## src/rtl/apb_requester.sv

```systemverilog
// APB4 requester: turns single-beat valid/ready commands into SETUP/ACCESS transfers, one at a time.
// Optional ACCESS-phase timeout abort is enabled by defining APB_REQ_TIMEOUT_EN.
module apb_requester #(
    parameter int APB_AW         = 12,
    parameter int APB_DW         = 32,
    parameter int TIMEOUT_CYCLES = 255
) (
    input  logic                clk_in,
    input  logic                rst,
    input  logic                req_valid,
    output logic                req_ready,
    input  logic                req_write,
    input  logic [APB_AW-1:0]   req_addr,
    input  logic [APB_DW-1:0]   req_wdata,
    input  logic [APB_DW/8-1:0] req_strb,
    output logic                rsp_valid,
    input  logic                rsp_ready,
    output logic [APB_DW-1:0]   rsp_rdata,
    output logic                rsp_err,
    output logic                busy,
    output logic [APB_AW-1:0]   PADDR,
    output logic                PSEL,
    output logic                PENABLE,
    output logic                PWRITE,
    output logic [APB_DW-1:0]   PWDATA,
    output logic [APB_DW/8-1:0] PSTRB,
    input  logic [APB_DW-1:0]   PRDATA,
    input  logic                PREADY,
    input  logic                PSLVERR
);
    localparam int SW = APB_DW / 8;

    typedef enum logic [1:0] {IDLE, SETUP, ACCESS, RESP} state_e;

    state_e            state_q, state_d;
    logic              req_ready_q, req_ready_d;
    logic              psel_q, psel_d, penable_q, penable_d, pwrite_q, pwrite_d;
    logic [APB_AW-1:0] paddr_q, paddr_d;
    logic [APB_DW-1:0] pwdata_q, pwdata_d;
    logic [SW-1:0]     pstrb_q, pstrb_d;
    logic              rsp_valid_q, rsp_valid_d, rsp_err_q, rsp_err_d;
    logic [APB_DW-1:0] rsp_rdata_q, rsp_rdata_d;

`ifdef APB_REQ_TIMEOUT_EN
    localparam int CW_RAW = $clog2(TIMEOUT_CYCLES + 1);
    localparam int CW     = (CW_RAW < 8) ? 8 : ((CW_RAW > 32) ? 32 : CW_RAW);
    localparam logic [CW-1:0] TO_LIM = CW'(TIMEOUT_CYCLES);

    logic [CW-1:0] cnt_q, cnt_d;
    logic          to_hit;

    assign to_hit = (cnt_q + CW'(1)) == TO_LIM;

    always_comb begin
        cnt_d = cnt_q;
        if (state_q == SETUP)
            cnt_d = '0;
        else if (state_q == ACCESS && !PREADY)
            cnt_d = cnt_q + CW'(1);
    end

    always_ff @(posedge clk_in or negedge rst) begin
        if (!rst) cnt_q <= '0;
        else      cnt_q <= cnt_d;
    end
`endif

    always_comb begin
        state_d     = state_q;
        psel_d      = psel_q;
        penable_d   = penable_q;
        pwrite_d    = pwrite_q;
        paddr_d     = paddr_q;
        pwdata_d    = pwdata_q;
        pstrb_d     = pstrb_q;
        rsp_valid_d = rsp_valid_q;
        rsp_err_d   = rsp_err_q;
        rsp_rdata_d = rsp_rdata_q;
        case (state_q)
            IDLE: if (req_valid && req_ready_q) begin
                state_d   = SETUP;
                psel_d    = 1'b1;
                penable_d = 1'b0;
                pwrite_d  = req_write;
                paddr_d   = req_addr;
                pwdata_d  = req_write ? req_wdata : '0;
                pstrb_d   = req_write ? req_strb  : '0;
            end
            SETUP: begin
                state_d   = ACCESS;
                penable_d = 1'b1;
            end
            ACCESS: begin
                // PREADY takes priority over a timeout expiring in the same cycle
                if (PREADY) begin
                    state_d     = RESP;
                    psel_d      = 1'b0;
                    penable_d   = 1'b0;
                    rsp_valid_d = 1'b1;
                    rsp_err_d   = PSLVERR;
                    rsp_rdata_d = pwrite_q ? '0 : PRDATA;
                end
`ifdef APB_REQ_TIMEOUT_EN
                else if (to_hit) begin
                    state_d     = RESP;
                    psel_d      = 1'b0;
                    penable_d   = 1'b0;
                    rsp_valid_d = 1'b1;
                    rsp_err_d   = 1'b1;
                    rsp_rdata_d = '0;
                end
`endif
            end
            RESP: if (rsp_ready) begin
                state_d     = IDLE;
                rsp_valid_d = 1'b0;
            end
            default: state_d = IDLE;
        endcase
        req_ready_d = (state_d == IDLE);
    end

    always_ff @(posedge clk_in or negedge rst) begin
        if (!rst) begin
            state_q     <= IDLE;
            req_ready_q <= 1'b0;
            psel_q      <= 1'b0;
            penable_q   <= 1'b0;
            pwrite_q    <= 1'b0;
            paddr_q     <= '0;
            pwdata_q    <= '0;
            pstrb_q     <= '0;
            rsp_valid_q <= 1'b0;
            rsp_err_q   <= 1'b0;
            rsp_rdata_q <= '0;
        end else begin
            state_q     <= state_d;
            req_ready_q <= req_ready_d;
            psel_q      <= psel_d;
            penable_q   <= penable_d;
            pwrite_q    <= pwrite_d;
            paddr_q     <= paddr_d;
            pwdata_q    <= pwdata_d;
            pstrb_q     <= pstrb_d;
            rsp_valid_q <= rsp_valid_d;
            rsp_err_q   <= rsp_err_d;
            rsp_rdata_q <= rsp_rdata_d;
        end
    end

    assign req_ready = req_ready_q;
    assign busy      = (state_q != IDLE);
    assign PSEL      = psel_q;
    assign PENABLE   = penable_q;
    assign PWRITE    = pwrite_q;
    assign PADDR     = paddr_q;
    assign PWDATA    = pwdata_q;
    assign PSTRB     = pstrb_q;
    assign rsp_valid = rsp_valid_q;
    assign rsp_err   = rsp_err_q;
    assign rsp_rdata = rsp_rdata_q;
endmodule
```

## config.mk

```make
export PLATFORM = ihp-sg13g2
export DESIGN_NAME = apb_requester
export DESIGN_NICKNAME = d
export VERILOG_FILES = /design/src/rtl/apb_requester.sv
export SDC_FILE = /design/constraint.sdc
export NUM_CORES = 1
export LEC_CHECK = 0
export ABC_AREA = 1
export BUFFER_PORTS_ARGS = -buffer_cell sg13g2_buf_2
export CELL_PAD_IN_SITES_DETAIL_PLACEMENT = 0
export CELL_PAD_IN_SITES_GLOBAL_PLACEMENT = 1
export CORE_ASPECT_RATIO = 1.1
export CORE_MARGIN = 20
export CORE_UTILIZATION = 40
export CTS_CLUSTER_SIZE = 8
export DETAILED_ROUTE_END_ITERATION = 10
export GPL_TIMING_DRIVEN = 0
export PLACE_DENSITY_LB_ADDON = 0.1
export SLEW_MARGIN = 5
export SYNTH_ARGS = -nofsm -noshare
export SYNTH_HDL_FRONTEND = slang
export SYNTH_SLANG_ARGS = --single-unit
```

## constraint.sdc

```tcl
create_clock -name clk_in -period 1.2 [get_ports clk_in]
set_input_delay 0.18 -clock clk_in [delete_from_list [all_inputs] [get_ports clk_in]]
set_output_delay 0.18 -clock clk_in [all_outputs]
set_load 0.05 [all_outputs]
```

## Yosys cells after proc, flatten, opt, wreduce, memory -nomap -nowiden

Cells that the tools add are included.

- Reduce and logical (&&, ||, !) cells: 12
- Equality and inequality tests: 6
- Muxes and demuxes: 15

Operators with widths:

| kind | count |
|---|---|
| $mux 32 | 2 |
| $reduce_and 3->1 | 3 |
| $pmux 2 s4 | 1 |
| $mux 2 | 3 |
| $ne 2x2->1 const B | 3 |
| $reduce_bool 2->1 | 3 |
| $mux 1 | 5 |
| $eq 2x2->1 const B | 2 |
| $logic_not 2->1 | 2 |
| $mux 4 | 1 |
| $pmux 1 s2 | 2 |
| $reduce_and 2->1 | 2 |
| $pmux 1 s3 | 1 |
| $reduce_bool 3->1 | 1 |
| $eq 2x1->1 const B | 1 |
| $logic_and 1x1->1 | 1 |

- Logic and storage cells: 44
- Input port bits: 87
- Output and inout bits: 87
- Flip-flop bits (word level): 88

## Longest topological paths before layout

Gate-level depths: netlist (run 1).

- Depth after elaboration: 4
- Mapped depth: 7

## Worst setup path after synthesis (run 1)

OpenSTA, ideal clock, no wires.

- Path kind: register to register
- Start: register req_ready_q (netlist: req_ready)
- End: register pstrb_q[0] (netlist: PSTRB[0])
- Clock period less this slack: 0.879 ns
- Arrival time: 0.752 ns
- Stages on the path, launching flop included: 7
- Required time: 1.073 ns
- Path slack: 0.321 ns
- Buffers on the path: 2
- Library setup time: 0.127 ns
- Path through: dfrbpq_1 -> nand2_1 -> inv_1 -> nand2_2 -> buf_4 -> buf_4 -> o21ai_1

- Longest elaborated chain between the ends: 2

RTL lines:

| item | RTL line | RTL |
|---|---|---|
| start, declared | 36 | `logic req_ready_q, req_ready_d;` |
| start signal, assigned | 138 | `req_ready_q <= req_ready_d;` |
| $logic_and 1x1->1 | 80 | `IDLE: if (req_valid && req_ready_q) begin` |
| $reduce_and 2->1 (no line) | - |  |
| end signal, assigned | 144 | `pstrb_q <= pstrb_d;` |
| end, declared | 40 | `logic [SW-1:0] pstrb_q, pstrb_d;` |

Every way passes these cells.
A chain may end at the register's enable or synchronous reset.

## Worst setup path in the final report (run 1)

- Start: register state_q[0]
- End: register pwdata_q[28] (netlist: PWDATA[28])

- Longest elaborated chain between the ends: 2

RTL lines:

| item | RTL line | RTL |
|---|---|---|
| start, declared | 35 | `state_e state_q, state_d;` |
| start signal, assigned | 137 | `state_q <= state_d;` |
| $logic_not 2->1 | 79 | `case (state_q)` |
| $reduce_and 2->1 (no line) | - |  |
| end signal, assigned | 143 | `pwdata_q <= pwdata_d;` |
| end, declared | 39 | `logic [APB_DW-1:0] pwdata_q, pwdata_d;` |

Every way passes these cells.

==> results of run 1 <==
## flip-flops by register name, indices dropped and copies added, names as in the netlist, 2 cells and up
| signal | count |
|---|---|
| PSTRB | 4 |
| state_q | 2 |
| PWDATA | 32 |
| rsp_rdata | 32 |
| PADDR | 12 |
## cells by family (layout without fill, tap and decap cells)
logic type | Yosys count | count (layout) | share of synthesized area (%)
AOI/OAI and AO/OA | 83 | 83 | 11.2
buffers and inverters | 47 | 310 | 6.25
and+or+nand+nor | 166 | 166 | 18.2
DFF | 88 | 88 | 64.3
## tightest hold or removal path: stages
cell	delay (ns)
buf_2	0.06
nand2_1	0.04
o21ai_1	0.05
## cell usage in the layout, fill, tap and decap left out, drive strengths merged
cell         instances
buf                256
dfrbpq              88
dlygate4sd3         25
inv                 29
nand2              157
nand3                5
nor2                 3
nor3                 1
o21ai               83
## cells in the mapped netlist
| cell type | n |
|---|---|
| nand2_1 | 156 |
| dfrbpq_1 | 88 |
| o21ai_1 | 83 |
| inv_1 | 21 |
| buf_4 | 15 |
| buf_1 | 7 |
| nand3_1 | 5 |
| buf_2 | 4 |
| nor2_1 | 2 |
| nand2_2 | 1 |
| nor2_2 | 1 |
| nor3_1 | 1 |
## what timing repair did
item / 4_1_cts / 5_1_grt
resized for setup: 1 / 7
setup buffers: 0 / 0
hold buffers: 0 / 25
endpoints found under the setup margin: 37 / 26
hold endpoints to repair: 0 / 25
## final timing paths
kind                               start             to  slack, ns
max                           state_q[0]     PWDATA[28]       0.12
min                        req_wdata[25]     PWDATA[25]       0.02
max reg2reg                   state_q[0]     PWDATA[28]       0.12
min reg2reg                     PSTRB[3]       PSTRB[3]       0.29
max in group asynchronous            rst       PADDR[6]       0.40
min in group asynchronous            rst  rsp_rdata[29]       0.21
## per-stage QoR
step	std cells	utilization, %	setup WS [ns]
after CTS	622	55.4	0.0504
after detailed placement	597	52.7	-0.0664
after global routing	647	58.0	0.0313
final	647	58.0	0.118
after global placement	556	50.8	-0.354
after floorplan	384	-	0.321
## power groups by stage
stage / combinational, mW / clock, mW / sequential [mW]
3_3_place_gp: 4.25 / 0 / 6.04
4_1_cts: 4.39 / 1.84 / 6.03
6_report: 4.38 / 1.79 / 6.02
5_1_grt: 4.70 / 1.94 / 6.12
3_5_place_dp: 4.39 / 0 / 6.05
2_1_floorplan: 0.964 / 0 / 7.91
## final cells by class
class / count / share of cell area (%)
plain buffers: 26 / 3.24
clock buffers: 17 / 4.16
clock inverters: 8 / 0.462
inverters: 21 / 1.21
multi-input cells: 249 / 21.0
flip-flops and latches: 88 / 45.8
repair buffers: 238 / 24.2
## per-layer routing
| layer | part of all wire, % | vias up |
|---|---|---|
| Metal1 | - | 1814 |
| Metal2 | 55 | 1533 |
| Metal3 | 44 | 19 |
| Metal4 | 0.51 | 0 |
| Metal5 | 0 | - |
==> flow_metrics.tcl, run 1 <==
set metrics [dict create \
    clock_latency_ns 0.34 \
    path_delay_family "buffers and inverters" \
    stdcell_area_um2 9420 \
    worstSetupPathType "flip-flop to flip-flop" \
    cp-start-kind "flip-flop" \
    cts_sinks 88 \
    die_y_um 176 \
    synth_cell_types 12 \
    yosysWarnings 1 \
    fillers 948 \
    gp_congestion 0.565 \
    htreeDepth 4 \
    cts_buffer_depth 2 \
    io_pins 174 \
    floorplan.initialDensity_pct 41.2 \
    holdPathStages 3 \
    cts-root-buf "buf_4" \
    antenna_found_initial 0 \
    ant_nets 0 \
    setup_viol 0 \
    cts_buffers 17 \
    use_metal4_pct 0 \
    area.growth.synth_to_final_pct 40.5 \
    regArea_um2 4310 \
    ys_top_cells_by_area "dfrbpq_1, nand2_1, o21ai_1, buf_4, inv_1" \
    netlist_area_um2 6710 \
    numPortBuffers 172 \
    ys_ff_latch 88 \
    path_depth 7 \
    dieWidth_um 163 \
    dp_hpwl_um 13900 \
    busiest_layer "Metal2" \
    rr_worst_depth 7 \
    drive_above_1_share_pct 33.7 \
    fmax_mhz 924 \
    slew_violations 0 \
    dr_wl_metal3_um 7790 \
    wl_metal2_um 9710 \
    grt_pass1_wl_um 25300 \
    power.switching_mw 4.28 \
    wirelength_um 17600 \
    swShare_pct 35.1 \
    finalHoldViolCount 0 \
    synth_top_area_cell "dfrbpq_1" \
    core_area_um2 16300 \
    finalClockSkew_ns 0.00399 \
    die_area_um2 28700 \
    cpPeakStageDelay_ns 0.21 \
    first_global_vias 3547 \
    worst-path-buf-inv 4 \
    grt_max_degree 17 \
    max_slew_margin_pct 89.9 \
    grtUsageTotal_pct 8.09 \
    combPwrFrac_pct 35.9 \
    drc 0 \
    syn_nets 471 \
    grtUsagemetal2_pct 20.4 \
    fin_nets 728 \
    cp_data_arrival_time_ns 1.28 \
    synth_top_area_share_pct 64.3 \
    failed_checks "fanout limit" \
    period_needed_ns 1.08 \
    tns_ns 0 \
    cts_tree "done" \
    placementRows 35 \
    dr.pass1.iters 4 \
    fanout_violations 1 \
    cp_max_fo 8 \
    wl_metal4_um 90 \
    clk_pin_slew_ns 0.04 \
    syn_avg_cell_area_um2 17.5 \
    power_density_nw_per_um2 1290 \
    gr-total-overflow 0 \
    nWellTaps 0 \
    antennaDiodeCount 0 \
    max_cap_violations 0 \
    setup.worst_path.end_class "flip-flop" \
    tightest_slew_ns 0.252 \
    peakVddDrop_mv 31.7 \
    use_metal3_pct 12.7 \
    crit_slowest_cell "dfrbpq_1" \
    clock_power_share_pct 14.7 \
    post-route-period-util_pct 90.2 \
    outcome "finished with violations" \
    viasPerCell 5.20 \
    ys_seq_area_share_pct 64.3 \
    path_cells "nor2_2 -> nand2_2 -> buf_4 -> buf_2 -> buf_4 -> buf_2 -> o21ai_1" \
    syn_inst 384 \
    power.total_mw 12.2 \
    hold_slack_ns 0.0163 \
    crit_required_ns 1.40 \
    vias 3366 \
    internal_power_mw 7.92 \
    rsz0062_at_grt "false" \
    wl_per_cell_um 27.2 \
    multi_input_comb_area_um2 1980 \
    drt_iter0_drc 98 \
    p_seq_share_pct 49.4 \
    hold_path.class "primary input to flip-flop" \
    leakage_nw 480 \
    placed_cell_area_um2 8560 \
]
Note: power is estimated with default switching activity, not from simulation.
==> run 2: changes to the inputs <==
--- a/config.mk
+++ b/config.mk
@@ -22 +22,2 @@
 export SYNTH_SLANG_ARGS = --single-unit
+export TNS_END_PERCENT = 30
==> constraint.sdc (replaced) <==
create_clock -name clk_in -period 1.2 [get_ports clk_in]
set_input_delay 0.06 -clock clk_in [delete_from_list [all_inputs] [get_ports clk_in]]
set_output_delay 0.06 -clock clk_in [all_outputs]
set_load 0.05 [all_outputs]
==> flow_metrics.tcl, run 2 (same netlist as run 1, synthesis figures left out) <==
set metrics [dict create \
    stdcell_area_um2 10400 \
    grtUsageTotal_pct 8.82 \
    drive_above_1_share_pct 30.8 \
    period_needed_ns 1.09 \
    clk_pin_slew_ns 0.04 \
    antennaDiodeCount 0 \
    grt_max_degree 17 \
    finalHoldViolCount 0 \
    wirelength_um 18900 \
    cp_data_arrival_time_ns 1.28 \
    fillers 848 \
    core_area_um2 16300 \
    dieWidth_um 163 \
    antenna_found_initial 0 \
    hold_path.class "primary input to asynchronous set/reset pin" \
    nWellTaps 0 \
    postLayoutCoreUtil_pct 64.0 \
    failed_checks "fanout limit" \
    fmax_mhz 918 \
    cts_buffers 17 \
    cts_tree "done" \
    power_density_nw_per_um2 1190 \
    gp_congestion 0.565 \
    setup.worst_path.end_class "flip-flop" \
    rsz0062_at_grt "false" \
    drt_iter0_drc 101 \
    worstSetupPathType "flip-flop to flip-flop" \
    finalClockSkew_ns 0.00598 \
    cts-root-buf "buf_4" \
    gr-total-overflow 0 \
    wl_per_cell_um 26.7 \
    die_area_um2 28700 \
    die_y_um 176 \
    clock_latency_ns 0.34 \
    multi_input_comb_area_um2 1980 \
    cts_sinks 88 \
    drc 0 \
    cp_max_fo 8 \
    floorplan.initialDensity_pct 41.2 \
    htreeDepth 4 \
    placed_cell_area_um2 8560 \
    cts_setup_buffers 0 \
    first_global_vias 3968 \
    placementRows 35 \
    crit_required_ns 1.39 \
    tightest_slew_ns 0.252 \
    grt_pass1_wl_um 28100 \
    dr.pass1.iters 4 \
    post-route-period-util_pct 90.8 \
    fanout_violations 1 \
    max_cap_violations 0 \
    cp-start-kind "flip-flop" \
    most-common-layout-cells "buf_2, nand2_1, dfrbpq_1, dlygate4sd3_1, o21ai_1" \
    outcome "finished with violations" \
    setup_viol 0 \
    vias 3690 \
    cts_buffer_depth 2 \
    fin_nets 788 \
    area.growth.synth_to_final_pct 55.1 \
    dp_hpwl_um 13900 \
    max_slew_margin_pct 89.9 \
    regArea_um2 4310 \
    mostFrequentLayoutCell "buf_2" \
    peakVddDrop_mv 32.0 \
    ant_nets 0 \
    slew_violations 0 \
    leakage_nw 448 \
    numPortBuffers 172 \
    io_pins 174 \
    viasPerCell 5.22 \
]
-- run 2: cell types whose count changed in the layout (fill, tap and decap cells not counted), sizes merged --
cell	before	now
dlygate4sd3	25	85
-- run 2: cell type report --
class,instances,share of cell area [%]
Clock inverter,8,0.419
Multi-Input combinational cell,249,19.0
Clock buffer,17,3.77
Inverter,21,1.10
Sequential cell,88,41.4
Timing Repair Buffer,298,31.3
Buffer,26,2.93
-- run 2: path summary, 6_finish.rpt --
| check | start | endpoint | slack [ns] | cells after the start |
|---|---|---|---|---|
| min in group clk_in | req_write | PWDATA[18] | 0.09 | 4 |
| worst min register to register | PSEL | PSEL | 0.29 | 2 |
| worst min-delay path | rst | rsp_rdata[29] | 0.09 | 2 |
| worst max-delay path | state_q[0] | PADDR[2] | 0.11 | 8 |
| max in group asynchronous | rst | rsp_rdata[17] | 0.52 | 4 |
| worst max register to register | state_q[0] | PADDR[2] | 0.11 | 8 |
-- run 2: per-stage QoR --
step           setup WS (ns)  hold slack, ns  power, mW  instances  setup TNS (ns)
5_1_grt               0.0119          0.0841       12.9        707               0
6_report               0.110          0.0879       12.4        707               0
3_3_place_gp          -0.234           0.233       10.3        556          -18.19
4_1_cts               0.0504          0.0817       12.4        707               0
2_1_floorplan          0.321           0.157       8.87        384               0
3_5_place_dp         -0.0364           0.235       10.4        597          -0.273
-- run 2: routing by layer --
metal / vias up / part of all wire [%] / global-route usage, % / wire length [µm]
Metal1: 1938 / - / - / -
Metal2: 1709 / 56 / 23.2 / 10600
Metal3: 43 / 42 / 13.0 / 7970
Metal4: 0 / 1.6 / 0.173 / 294
Metal5: - / 0 / 0 / 0
-- run 2: where the power goes --
group	switching, mW	internal [mW]
logic	3.18	1.36
registers	0.393	5.64
clock network	0.772	1.03
total	4.34	8.02
-- run 2: critical path, cell delays in order (launching register included) --
cell and delay, ns:
dfrbpq_1 0.22, nor2_2 0.07, nand2_2 0.05, buf_4 0.09
buf_2 0.14, buf_4 0.13, buf_2 0.12, nand2_1 0.07
o21ai_1 0.06
-- run 2: timing repair --
action,4_1_cts,5_1_grt
hold buffers,85,0
endpoints found under the setup margin,37,28
endpoints found under the hold margin,84,0
resized for setup,1,7
pin swaps,0,0
